--- config.mk ---
export PLATFORM = ihp-sg13g2
export DESIGN_NAME = instr_fetch_flat
export DESIGN_NICKNAME = d
export VERILOG_FILES = /design/src/rtl/cpu_pkg.sv /design/src/rtl/instr_fetch_if.sv /design/src/rtl/pc_counter.sv /design/src/rtl/instr_fetch.sv /design/src/flat_wrapper.sv
export SDC_FILE = /design/constraint.sdc
export NUM_CORES = 1
export LEC_CHECK = 0
export BUFFER_PORTS_ARGS = -buffer_cell sg13g2_buf_2
export CAP_MARGIN = 10
export CORE_UTILIZATION = 40
export CTS_CLUSTER_SIZE = 5
export DETAILED_ROUTE_END_ITERATION = 8
export PLACE_DENSITY_LB_ADDON = 0.3
export SLEW_MARGIN = 25
export SYNTH_ARGS = -nofsm -noshare
export SYNTH_HDL_FRONTEND = slang
export SYNTH_SLANG_ARGS = --single-unit
--- constraint.sdc ---
create_clock -name clk -period 1.12 [get_ports clk]
set_input_delay 0.224 -clock clk [delete_from_list [all_inputs] [get_ports clk]]
set_output_delay 0.224 -clock clk [all_outputs]
set_load 0.05 [all_outputs]
--- src/rtl/cpu_pkg.sv ---
// Shared fetch-stage types and widths.
package cpu_pkg;
  localparam int unsigned ADDR_W  = 8;
  localparam int unsigned INSTR_W = 32;

  localparam logic [ADDR_W-1:0] RESET_PC_DEF = 8'h00;

  typedef enum logic [1:0] {
    IDLE  = 2'd0,
    FETCH = 2'd1,
    HOLD  = 2'd2,
    FLUSH = 2'd3
  } fetch_state_t;
endpackage

--- src/rtl/instr_fetch_if.sv ---
// Instruction-memory and decode handshake bundle for the fetch stage.
interface instr_fetch_if;
  import cpu_pkg::*;

  logic               imem_req;
  logic [ADDR_W-1:0]  imem_addr;
  logic               imem_ack;
  logic [INSTR_W-1:0] imem_rdata;
  logic               instr_valid;
  logic               instr_ready;
  logic [INSTR_W-1:0] instruction;
  logic [ADDR_W-1:0]  pc_out;

  modport master (
    output imem_req, imem_addr, instr_valid, instruction, pc_out,
    input  imem_ack, imem_rdata, instr_ready
  );

  modport slave (
    input  imem_req, imem_addr, instr_valid, instruction, pc_out,
    output imem_ack, imem_rdata, instr_ready
  );
endinterface

--- src/rtl/pc_counter.sv ---
// Program counter: reset load, branch redirect, and modulo-256 increment.
module pc_counter
  import cpu_pkg::*;
#(
  parameter logic [ADDR_W-1:0] RESET_PC = RESET_PC_DEF,
  parameter logic [ADDR_W-1:0] PC_STEP  = 8'd1
) (
  input  logic              clk,
  input  logic              rst_n,
  input  logic              i_load,
  input  logic [ADDR_W-1:0] i_target,
  input  logic              i_inc,
  output logic [ADDR_W-1:0] o_pc
);
  logic [ADDR_W-1:0] r_pc;

  // Redirect wins over increment; the add wraps naturally at 8 bits.
  always_ff @(posedge clk) begin
    if (!rst_n)      r_pc <= RESET_PC;
    else if (i_load) r_pc <= i_target;
    else if (i_inc)  r_pc <= r_pc + PC_STEP;
  end

  assign o_pc = r_pc;
endmodule

--- src/rtl/instr_fetch.sv ---
// Fetch stage: request/ack handshake to instruction memory, one-word hold register toward decode.
module instr_fetch
  import cpu_pkg::*;
#(
  parameter logic [ADDR_W-1:0] RESET_PC = RESET_PC_DEF,
  parameter logic [ADDR_W-1:0] PC_STEP  = 8'd1
) (
  input  logic              clk,
  input  logic              rst_n,
  input  logic              en,
  input  logic              branch_taken,
  input  logic [ADDR_W-1:0] branch_target,
  instr_fetch_if.master     bus
);
  fetch_state_t       r_state;
  logic               r_req;
  logic               r_valid;
  logic [INSTR_W-1:0] r_instr;
  logic [ADDR_W-1:0]  r_pc_out;
  logic [ADDR_W-1:0]  w_pc;
  logic               w_inc;

  assign w_inc = (r_state == FETCH) && bus.imem_ack && !branch_taken;

  pc_counter #(
    .RESET_PC (RESET_PC),
    .PC_STEP  (PC_STEP)
  ) u_pc (
    .clk      (clk),
    .rst_n    (rst_n),
    .i_load   (branch_taken),
    .i_target (branch_target),
    .i_inc    (w_inc),
    .o_pc     (w_pc)
  );

  // Reset beats branch, branch beats every per-state action.
  always_ff @(posedge clk) begin
    if (!rst_n) begin
      r_state  <= IDLE;
      r_req    <= 1'b0;
      r_valid  <= 1'b0;
      r_instr  <= '0;
      r_pc_out <= '0;
    end else if (branch_taken) begin
      r_state <= FLUSH;
      r_req   <= 1'b0;
      r_valid <= 1'b0;
    end else begin
      case (r_state)
        IDLE, FLUSH: begin
          if (en) begin
            r_state <= FETCH;
            r_req   <= 1'b1;
          end else begin
            r_state <= IDLE;
          end
        end
        FETCH: begin
          if (bus.imem_ack) begin
            r_instr  <= bus.imem_rdata;
            r_pc_out <= w_pc;
            r_valid  <= 1'b1;
            r_req    <= 1'b0;
            r_state  <= HOLD;
          end
        end
        HOLD: begin
          if (bus.instr_ready) begin
            r_valid <= 1'b0;
            if (en) begin
              r_state <= FETCH;
              r_req   <= 1'b1;
            end else begin
              r_state <= IDLE;
            end
          end
        end
        default: r_state <= IDLE;
      endcase
    end
  end

  assign bus.imem_req    = r_req;
  assign bus.imem_addr   = w_pc;
  assign bus.instr_valid = r_valid;
  assign bus.instruction = r_instr;
  assign bus.pc_out      = r_pc_out;
endmodule
--- src/flat_wrapper.sv ---
// flat-port wrapper written by rule: the top's interface ports become plain ports
module instr_fetch_flat import cpu_pkg::*;
#(
  parameter logic [ADDR_W-1:0] RESET_PC = RESET_PC_DEF,
  parameter logic [ADDR_W-1:0] PC_STEP  = 8'd1
)
  (clk, rst_n, en, branch_taken, branch_target, bus_imem_req, bus_imem_addr, bus_instr_valid, bus_instruction, bus_pc_out, bus_imem_ack, bus_imem_rdata, bus_instr_ready);
  instr_fetch_if bus_i ();
  input  logic clk;
  input  logic rst_n;
  input  logic en;
  input  logic branch_taken;
  input  logic [ADDR_W-1:0] branch_target;
  output wire logic [$bits(bus_i.imem_req)-1:0] bus_imem_req;
  output wire logic [$bits(bus_i.imem_addr)-1:0] bus_imem_addr;
  output wire logic [$bits(bus_i.instr_valid)-1:0] bus_instr_valid;
  output wire logic [$bits(bus_i.instruction)-1:0] bus_instruction;
  output wire logic [$bits(bus_i.pc_out)-1:0] bus_pc_out;
  input wire logic [$bits(bus_i.imem_ack)-1:0] bus_imem_ack;
  input wire logic [$bits(bus_i.imem_rdata)-1:0] bus_imem_rdata;
  input wire logic [$bits(bus_i.instr_ready)-1:0] bus_instr_ready;
  assign bus_imem_req = bus_i.imem_req;
  assign bus_imem_addr = bus_i.imem_addr;
  assign bus_instr_valid = bus_i.instr_valid;
  assign bus_instruction = bus_i.instruction;
  assign bus_pc_out = bus_i.pc_out;
  assign bus_i.imem_ack = bus_imem_ack;
  assign bus_i.imem_rdata = bus_imem_rdata;
  assign bus_i.instr_ready = bus_instr_ready;
  instr_fetch #(.RESET_PC(RESET_PC), .PC_STEP(PC_STEP)) u_core (.clk(clk), .rst_n(rst_n), .en(en), .branch_taken(branch_taken), .branch_target(branch_target), .bus(bus_i));
endmodule
==> impl_results.md, run 1 <==
* Initial antenna violation count at 0
* Area share of and/or/nand/nor cells after synthesis at 0.126
* Worst hold path type: in -> reg
* Total power at 3.74 mW
* Finished Cell Area at 6040 um^2
* Slowest cell delay on critical path at 190 ps
* Clock Latency Late Sink at 230 ps
* Worst path most repeated cell: buf_8
* Max cap viols at 0
* Initial DRC count at 69
* Total congestion overflow at 0
* Metal2 usage in global routing at 0.151
* Hold Path Cell Cnt at 3
* Mux share of post-synthesis cell area at 0.170
* GPL Wtd Cong at 0.506
* Max H-tree Level at 3
* Fin Clk Skew at 6.02 ps
* Final Max Slew Viols at 0
* Total CTS buffers at 9
* R2r endpoint: u_core.bus.instruction[26]$_SDFFE_PN0P_
* Critical path, cell by cell: nand3b_1 > nor2_2 > buf_8 > buf_8 > mux2_1 > and2_1
* Part of the Yosys area used for sequential elements at 0.581
* Die Ht at 140 um
* Number of remaining DRC errors at 0
* Via count at 1,800
* Cell Area, Synth at 4380 um^2
* Leakage at 322 nW
* Outcome: finished clean
* CP endpoint kind: register
* Via density at 4.63
* Maximum vdd drop at 6.60 mV
* Pwr Density at 620 nW/um^2
* Period utilization at 0.937
* Reg2Reg Setup Slack at 70 ps
* Worst-path clk slew at 50 ps
* CP max stage cell: dfrbpq_1
* # setup viols final at 0
* Drt total wl at 8.50 mm
* Worst r2r path cells at 6
* Die Area at 19,500 um^2
* Hold Buf Count CTS at 0
* Port Buffers at 95
* Sink Count at 52
* Synth Area per Inst at 21.4 um^2
* Metal3 Usage GRT at 0.100
* Detail Route Antenna Nets at 0
* Req. time, crit path at 1240 ps
* Slew HR at 0.917
* Placement-stage cell area at 5840 um^2
* Metal4 GRT Util at 0.000479
* HPWL after detailed placement at 7.04 mm
* Hold Path End: u_core.u_pc.o_pc[5]$_SDFFE_PN0P_
* CP max FO at 8
* Initial Util at 0.412
* Main combinational cell family by area after synthesis: multiplexers
* Hold Vio Cnt, Final at 0
* Row cnt at 27
* Unrepaired setup endpoints after global routing: no
* Area leader, netlist: dfrbpq_1
* Startpoint Class: register
* Clk buf depth at 2
* Total core area at 10,600 um^2
* All-Layer GR Usage at 0.0613
* Final antenna diode count at 0
* Final nets at 430
* Worst EP arrival at 1170 ps
* Post-synth cell types at 24
* Vias in the first global route at 2,045
* GR peak layer: Metal2
* Pin count of the biggest net entering global routing at 9
* WS Path Type: reg -> reg
* Worst-margin pin slew at 207 ps
* Hold path startpoint: branch_target[5]
* Pre-Repair DR Iteration Count at 4
* Gate Count Post-Synth at 205
* CTS tree: done
* Area Growth Syn to Fin at 37.8%
* Global-route wire length before repair at 13.2 mm
* Fraction of post-synthesis cell area in the top cell type by area at 0.581
* I/O pins at 96
* Max-fanout violation count at 0
* CTS root buffer: buf_4
* DR WL/cell at 21.8 um
* FMAX at 953 MHz
* Post-layout minimum cycle time at 1050 ps
* Ys Warns at 1
* Tapcell count at 0
* Xor/xnor share of the synthesized area at 0.0232
* Die width at 140 um
* Synth area leaders: dfrbpq_1 58%, mux2_1 17%, and2_1 8.5%, o21ai_1 3.3%, buf_8 2.2%
* Layout cell share with drive strength beyond 1 at 0.311
* Post-synthesis compound-gate area fraction at 0.0530
* Critical R2R Launch: u_core.r_state[1]$_SDFFE_PN0P_
* Yosys reg bits at 52
cell usage after synthesis:
master / count
dfrbpq_1: 52
nand3b_1: 1
inv_1: 7
nor2_1: 3
nor3_1: 2
xnor2_1: 4
tiehi: 1
buf_8: 4
xor2_1: 3
nor2_2: 1
and4_2: 1
mux2_1: 41
buf_1: 7
nand3_1: 2
nand4_1: 2
a221oi_1: 1
nor4_1: 1
nand2_1: 3
nand2b_1: 1
buf_4: 1
o21ai_1: 16
a21oi_1: 8
and2_1: 41
nor2b_1: 2
worst max-delay path: cells and delay by family, from the launching register on:
kind                   cells  cell delay [ps]
buffers and inverters      2              210
flip-flops                 1              190
multiplexers               1              160
AND/OR/NAND/NOR            3              380
flip-flops by register name, summed over array words and instances, names as in the netlist:
| register | flops |
|---|---|
| u_core.u_pc.o_pc | 8 |
| u_core.bus.instruction | 32 |
| u_core.bus.instr_valid | 1 |
| u_core.bus.pc_out | 8 |
| u_core.r_state | 2 |
| u_core.bus.imem_req | 1 |
cell usage in the layout, fill, tap and decap left out, types with 10 or more instances in the layout:
cell type and count:
buf_2 97, o21ai_1 16, buf_1 26, tiehi 52, mux2_1 41, buf_4 10, and2_1 41, inv_1 11
dfrbpq_1 50
layer usage:
layer | share of wire | wire (um)
Metal2 | 0.53 | 4500
Metal3 | 0.47 | 3960
Metal4 | 0.0034 | 29
Metal5 | 0 | 0
worst max path at each step:
stage / start / to / slack (ps) / cells past startpoint
global placement: bus_imem_ack / u_core.bus.instruction[27]$_SDFFE_PN0P_ / -8 / 7
floorplan: u_core.u_pc.o_pc[2]$_SDFFE_PN0P_ / u_core.u_pc.o_pc[6]$_SDFFE_PN0P_ / 8 / 4
CTS: u_core.r_state[1]$_SDFFE_PN0P_ / u_core.bus.instruction[26]$_SDFFE_PN0P_ / 50 / 6
detailed placement: bus_imem_ack / u_core.bus.instruction[27]$_SDFFE_PN0P_ / -30 / 7
global route: u_core.r_state[0]$_SDFFE_PN0P_ / u_core.u_pc.o_pc[2]$_SDFFE_PN0P_ / 0.2 / 5
finish: u_core.r_state[1]$_SDFFE_PN0P_ / u_core.bus.instruction[26]$_SDFFE_PN0P_ / 70 / 6
what timing repair did:
action                     CTS  global route
gates resized for setup      0             2
hold endpoints to repair     0             0
setup endpoints to repair    0            20
setup buffers                0             1
where the power goes:
| group | internal [mW] | switching (mW) |
|---|---|---|
| Sequential | 2.58 | 0.0220 |
| Clock | 0.337 | 0.404 |
| Combinational | 0.179 | 0.225 |
metrics by stage:
stage | utilization | cells | setup WS (ps) | setup TNS, ps | hold WS, ps
CTS | 0.566 | 388 | 53.3 | 0 | 172
finish | 0.568 | 389 | 70.4 | 0 | 183
global placement | 0.549 | 372 | -8.35 | -25.9 | 305
floorplan | - | 256 | 8.13 | 0 | 356
detailed placement | 0.549 | 372 | -29.6 | -502 | 313
global route | 0.568 | 389 | 0.180 | 0 | 163
area by class of cell:
class,count,area [um^2]
Tie cell,52,377
Clock inverter,4,21.8
Fill cell,581,4590
Sequential cell,52,2550
Timing Repair Buffer,129,1250
Clock buffer,12,152
Multi-Input combinational cell,133,1650
Inverter,7,38.1
cells by family after synthesis:
family,count (synthesis)
buffers and inverters,19
DFF,52
AOI/OAI and AO/OA,25
xor gates and xnor gates,7
muxes,41
and+or+nand+nor,60
other,1
Note: power is estimated with default switching activity, not from simulation.
==> run 2: changes to the inputs <==
Settings changed: BUFFER_PORTS_ARGS -buffer_cell sg13g2_buf_2 to unset, CORE_UTILIZATION 40 to 50, DONT_BUFFER_PORTS set to 1.
==> impl_results.md, run 2 (synthesis gave the netlist of run 1 again) <==
* Most frequent cells in the layout: 52 x tiehi, 49 x dfrbpq_1, 41 x mux2_1, 41 x and2_1, 20 x buf_1 (was 97 x buf_2, 52 x tiehi, 50 x dfrbpq_1)
* All-Layer GR Usage at 0.0639 (was 0.0613)
* Slowest cell delay on critical path at 190 ps (about the same)
* Slew HR at 0.888 (was 0.917)
* DR WL/cell at 26.5 um (was 21.8 um)
* Row cnt at 24 (was 27)
* Initial DRC count at 101 (was 69)
* Metal3 WL post-DR at 3.27 mm (was 3.96 mm)
* Max FFs per register at 32 (unchanged)
* CTS root buffer: buf_4 (unchanged)
* Detail Route Metal4 WL at 137 um (was 29 um)
* Fill count at 428 (was 581)
* Tapcell count at 0 (unchanged)
* Final Max Slew Viols at 0 (unchanged)
* Leakage at 236 nW (was 322 nW)
* Area Growth Syn to Fin at 16.8% (was 37.8%)
* Initial Util at 0.519 (was 0.412)
* Post-layout minimum cycle time at 1040 ps (was 1050 ps)
* Critical path, cell by cell: nand3b_1 > nor2_2 > buf_16 > buf_8 > mux2_1 > and2_1 (was nand3b_1 > nor2_2 > buf_8 > buf_8 > mux2_1 > and2_1)
* Worst EP arrival at 1150 ps (was 1170 ps)
* Clk buf depth at 2 (unchanged)
* Max H-tree Level at 3 (unchanged)
* WS Path Type: reg -> reg (unchanged)
* Global-route wire length before repair at 11.3 mm (was 13.2 mm)
* Sink Count at 52 (unchanged)
* Wl on Metal2 at 4.11 mm (was 4.50 mm)
* Total CTS buffers at 9 (unchanged)
* Detail Route Antenna Nets at 0 (unchanged)
* Die width at 129 um (was 140 um)
* Die Area at 16,500 um^2 (was 19,500 um^2)
* Via count at 1,480 (was 1,800)
* FMAX at 960 MHz (was 953 MHz)
* CP max FO at 8 (unchanged)
* Post-route setup slack at 78.0 ps (was 70.4 ps)
* Buffer and inverter count on the worst path at 2 (unchanged)
* Layout cell share with drive strength beyond 1 at 0.0739 (was 0.311)
* Req. time, crit path at 1230 ps (was 1240 ps)
* Pwr Density at 710 nW/um^2 (was 620 nW/um^2)
* Most common cell after layout, fill and taps aside: tiehi (was buf_2)
* Max-fanout violation count at 0 (unchanged)
* Via density at 5.21 (was 4.63)
* Worst hold path type: in -> reg (unchanged)
* Final antenna diode count at 0 (unchanged)
* Max cap viols at 0 (unchanged)
* Pin count of the biggest net entering global routing at 53 (was 9)
* Final nets at 325 (was 430)
* Fin util at 0.606 (was 0.568)
* Die Ht at 129 um (was 140 um)
* Worst-margin pin slew at 281 ps (was 207 ps)
* Critical R2R Launch: u_core.r_state[1]$_SDFFE_PN0P_ (unchanged)
* Startpoint Class: register (unchanged)
* Outcome: finished clean (unchanged)
* Fin Clk Skew at 3.39 ps (was 6.02 ps)
* Post-Route Setup TNS at 0 ps (unchanged)
* Number of remaining DRC errors at 0 (unchanged)
* Hold Vio Cnt, Final at 0 (unchanged)
* Initial antenna violation count at 0 (unchanged)
* Drt total wl at 7.51 mm (was 8.50 mm)
* Total power at 3.63 mW (was 3.74 mW)
* Port Buffers at 0 (was 95)
* Hold Buf Count CTS at 0 (unchanged)
* Period utilization at 0.930 (was 0.937)
* CP startpoint: u_core.r_state[1]$_SDFFE_PN0P_ (unchanged)
* I/O pins at 96 (unchanged)
* Hold path startpoint: rst_n (was branch_target[5])
* Vias in the first global route at 1,558 (was 2,045)
* GPL Wtd Cong at 0.537 (was 0.506)
* Total congestion overflow at 0 (unchanged)
* CP endpoint kind: register (unchanged)
* Maximum vdd drop at 5.43 mV (was 6.60 mV)
* Clock Latency Late Sink at 220 ps (was 230 ps)
* Total core area at 8450 um^2 (was 10,600 um^2)
* Top delay family on crit path: simple AND/OR/NAND/NOR gates (unchanged)
* Post-Place Worst Slack at 55.5 ps (was -29.6 ps)
* # setup viols final at 0 (unchanged)
* Pre-Repair DR Iteration Count at 4 (unchanged)
* CP max stage cell: dfrbpq_2 (was dfrbpq_1)
* HPWL after detailed placement at 5.89 mm (was 7.04 mm)
* Worst-path clk slew at 50 ps (about the same)
* CTS tree: done (unchanged)
run 2: cell types whose count changed in the layout (fill, tap and decap cells not counted), sizes merged:
cell,change
buf,-105
run 2: final timing paths:
check | endpoint | cells after the start | slack (ps)
min reg2reg | u_core.u_pc.o_pc[1]$_SDFFE_PN0P_ | 2 | 390
max | u_core.bus.instruction[12]$_SDFFE_PN0P_ | 6 | 80
min | u_core.bus.pc_out[6]$_SDFFE_PN0P_ | 1 | 80
max reg2reg | u_core.bus.instruction[12]$_SDFFE_PN0P_ | 6 | 80
run 2: final cells by class:
| type | count | area (um^2) | share of cell area |
|---|---|---|---|
| Multi-Input combinational cell | 133 | 1630 | 0.318 |
| Clock buffer | 12 | 152 | 0.0298 |
| Timing Repair Buffer | 24 | 345 | 0.0674 |
| Tie cell | 52 | 377 | 0.0738 |
| Inverter | 7 | 38.1 | 0.00745 |
| Clock inverter | 4 | 21.8 | 0.00426 |
| Sequential cell | 52 | 2550 | 0.499 |
run 2: layer usage:
| metal | vias to the layer above | track usage | share of wire |
|---|---|---|---|
| Metal1 | 835 | - | - |
| Metal2 | 624 | 0.168 | 0.55 |
| Metal3 | 21 | 0.0963 | 0.44 |
| Metal4 | 0 | 0 | 0.018 |
| Metal5 | - | 0 | 0 |
run 2: per-stage QoR:
stage,hold slack (ps),area [um^2],instances
after floorplan,356,4760,256
after global placement,329,4910,264
after detailed placement,330,4910,264
after CTS,87.6,5080,280
after global routing,70.1,5120,284
final,82.1,5120,284
run 2: power breakdown:
group / internal, mW / switching, mW / total, mW
Sequential: 2.58 / 0.0864 / 2.66
Combinational: 0.107 / 0.120 / 0.227
Clock: 0.338 / 0.404 / 0.741
Total: 3.02 / 0.610 / 3.63
run 2: timing repair:
| action | 4_1_cts | 5_1_grt |
|---|---|---|
| resized for setup | 0 | 2 |
| setup endpoints to repair | 0 | 5 |
| setup buffers | 0 | 4 |
==> run 3: changes to the inputs <==
Settings changed: ABC_AREA set to 1, GPL_TIMING_DRIVEN set to 0.
==> impl_results.md, run 3 <==
* Post-Route Setup TNS at -83.5 ps (was 0 ps)
* CTS root buffer: buf_4 (unchanged)
* Pre-Repair DR Iteration Count at 4 (unchanged)
* Clock Latency Late Sink at 230 ps (was 220 ps)
* Drt total wl at 9.42 mm (was 7.51 mm)
* Clk buf depth at 2 (unchanged)
* Final nets at 391 (was 325)
* Predominant post-synthesis flop cell: dfrbpq_1 (unchanged)
* Hold_ws at 68.2 ps (was 82.1 ps)
* Via count at 1,951 (was 1,480)
* Period utilization at 1.04 (was 0.930)
* Worst path most repeated cell: buf_1
* Failing checks: negative setup slack
* Unrepaired setup endpoints after global routing: yes
* Maximum vdd drop at 5.47 mV (was 5.43 mV)
* Detail Route Antenna Nets at 0 (unchanged)
* Worst EP arrival at 1240 ps (was 1150 ps)
* Slowest cell delay on critical path at 300 ps (was 190 ps)
* Initial Util at 0.511 (was 0.519)
* Post-Place Worst Slack at -389 ps (was 55.5 ps)
* Part of the Yosys area used for sequential elements at 0.596 (was 0.581)
* I/O pins at 96 (unchanged)
* Synth Area per Inst at 16.8 um^2 (was 21.4 um^2)
* Final Max Slew Viols at 0 (unchanged)
* Max-fanout violation count at 0 (unchanged)
* Vias in the first global route at 2,001 (was 1,558)
* Total congestion overflow at 0 (unchanged)
* Most frequent cells in the layout: 52 x tiehi, 48 x inv_1, 48 x a21oi_1 (was 52 x tiehi, 49 x dfrbpq_1, 41 x mux2_1, 41 x and2_1, 20 x buf_1)
* Tapcell count at 0 (unchanged)
* HPWL after detailed placement at 7.20 mm (was 5.89 mm)
* Total CTS buffers at 9 (unchanged)
* Most frequent cell after synthesis: dfrbpq_1 (unchanged)
* Outcome: complete, but fails checks (was finished clean)
* Layout cell share with drive strength beyond 1 at 0.166 (was 0.0739)
* Fin util at 0.659 (was 0.606)
* Worst hold path type: in -> reg (unchanged)
* Yosys reg bits at 52 (unchanged)
* Die Ht at 127 um (was 129 um)
* FMAX at 860 MHz (was 960 MHz)
* Gate Count Post-Synth at 254 (was 205)
* Sink Count at 52 (unchanged)
* CP endpoint kind: register (unchanged)
* CP max stage cell: dfrbpq_2 (unchanged)
* Worst-path clk slew at 50 ps (about the same)
* Area Growth Syn to Fin at 29.0% (was 16.8%)
* Top delay family on crit path: flip-flops (was simple AND/OR/NAND/NOR gates)
* Cell Area, Synth at 4270 um^2 (was 4380 um^2)
* Slew HR at 0.866 (was 0.888)
* Ys Warns at 1 (unchanged)
* Pwr Density at 684 nW/um^2 (was 710 nW/um^2)
* Global-route wire length before repair at 14.0 mm (was 11.3 mm)
* Fin Clk Skew at 8.50 ps (was 3.39 ps)
* All-Layer GR Usage at 0.0802 (was 0.0639)
* Most common cell after layout, fill and taps aside: tiehi (unchanged)
* Max cap viols at 0 (unchanged)
* Initial DRC count at 97 (was 101)
* Post-layout minimum cycle time at 1160 ps (was 1040 ps)
* Post-route setup slack at -42.3 ps (was 78.0 ps)
* Initial antenna violation count at 0 (unchanged)
* CTS tree: done (unchanged)
* Port Buffers at 0 (unchanged)
* WS Path Type: reg -> reg (unchanged)
* Fraction of post-synthesis cell area in the top cell type by area at 0.596 (was 0.581)
* Die Area at 16,200 um^2 (was 16,500 um^2)
* Startpoint Class: register (unchanged)
* Worst-margin pin slew at 336 ps (was 281 ps)
* Commonest cells post-synth: 52 x dfrbpq_1, 48 x a21oi_1, 47 x inv_1, 40 x o21ai_1, 11 x nand2_1 (was 52 x dfrbpq_1, 41 x and2_1, 41 x mux2_1, 16 x o21ai_1, 8 x a21oi_1)
* Buffer and inverter count on the worst path at 3 (was 2)
* GPL Wtd Cong at 0.519 (was 0.537)
* Hold Vio Cnt, Final at 0 (unchanged)
* Number of remaining DRC errors at 0 (unchanged)
* Total core area at 8360 um^2 (was 8450 um^2)
* # setup viols final at 4 (was 0)
* DR WL/cell at 26.9 um (was 26.5 um)
* Max FFs per register at 32 (unchanged)
* Die width at 127 um (was 129 um)
* Synth area leaders: dfrbpq_1 60%, a21oi_1 10%, o21ai_1 8.5%, inv_1 6.0%, buf_8 2.2% (was dfrbpq_1 58%, mux2_1 17%, and2_1 8.5%, o21ai_1 3.3%, buf_8 2.2%)
* Post-synth cell types at 24 (unchanged)
* Req. time, crit path at 1200 ps (was 1230 ps)
* Max H-tree Level at 3 (unchanged)
* Row cnt at 24 (unchanged)
* Fill count at 395 (was 428)
* Critical path, cell by cell: nand2_2 > nor3_2 > buf_1 > buf_2 > buf_1 > nand2_1 > a221oi_1 (was nand3b_1 > nor2_2 > buf_16 > buf_8 > mux2_1 > and2_1)
* Area leader, netlist: dfrbpq_1 (unchanged)
* Via density at 5.57 (was 5.21)
* Leakage at 218 nW (was 236 nW)
* Final antenna diode count at 0 (unchanged)
* CP max FO at 5 (was 8)
* Pin count of the biggest net entering global routing at 9 (was 53)
==> run 3: through the flow <==
stage / total power [mW] / instances / cell area (um^2)
2_1_floorplan: 2.93 / 305 / 4640
3_3_place_gp: 2.97 / 305 / 4640
3_5_place_dp: 2.99 / 320 / 4750
4_1_cts: 3.74 / 345 / 5070
5_1_grt: 3.89 / 350 / 5510
6_report: 3.77 / 350 / 5510
==> run 3: where the power goes <==
part	switching [mW]	internal (mW)
Clock	0.407	0.337
Sequential	0.169	2.61
Combinational	0.137	0.113
==> run 3: kinds of logic (layout without fill, tap and decap cells) <==
kind of cell | after synthesis | after routing | share of synthesized area
compound gates | 96 | 96 | 0.210
buf+inv | 63 | 108 | 0.105
flops | 52 | 52 | 0.596
simple gates | 41 | 41 | 0.0841
other cells | 1 | 52 | 0.00170
xor+xnor | 1 | 1 | 0.00340
==> run 3: worst register-to-register path: stages, from the launching register on <==
cell	delay (ps)
dfrbpq_2	300
nand2_2	110
nor3_2	120
buf_1	110
buf_2	80
buf_1	70
nand2_1	40
a221oi_1	170
==> run 3: worst paths after layout <==
kind | from | end | slack (ps) | depth (start not counted)
worst max-delay path | u_core.u_pc.o_pc[0]$_SDFFE_PN0P_ | u_core.u_pc.o_pc[4]$_SDFFE_PN0P_ | -40 | 7
worst min-delay path | bus_imem_ack | u_core.bus.imem_req$_SDFFE_PP0P_ | 70 | 1
worst max register to register | u_core.u_pc.o_pc[0]$_SDFFE_PN0P_ | u_core.u_pc.o_pc[4]$_SDFFE_PN0P_ | -40 | 7
worst min register to register | u_core.r_state[0]$_SDFFE_PN0P_ | u_core.r_state[1]$_SDFFE_PN0P_ | 400 | 3
==> run 3: what timing repair did <==
| item | 4_1_cts | 5_1_grt |
|---|---|---|
| pin swaps | 3 | 5 |
| setup buffers | 9 | 5 |
| hold buffers | 0 | 0 |
| setup endpoints to repair | 45 | 40 |
| resized for setup | 25 | 40 |
==> run 3: metal layers <==
metal | share of wire | wire length (um) | track usage
Metal4 | 0.027 | 256 | 0.00147
Metal2 | 0.54 | 5040 | 0.206
Metal5 | 0.0018 | 17 | 0
Metal3 | 0.44 | 4110 | 0.123
==> run 3: final cells by class <==
type / instances / area (um^2) / share of cell area
clock buffers: 12 / 152 / 0.0277
clock inverters: 4 / 21.8 / 0.00395
repair buffers: 29 / 519 / 0.0942
flip-flops and latches: 52 / 2560 / 0.464
multi-input cells: 138 / 1320 / 0.239
tie cells: 52 / 377 / 0.0685
plain buffers: 15 / 290 / 0.0527
inverters: 48 / 272 / 0.0494
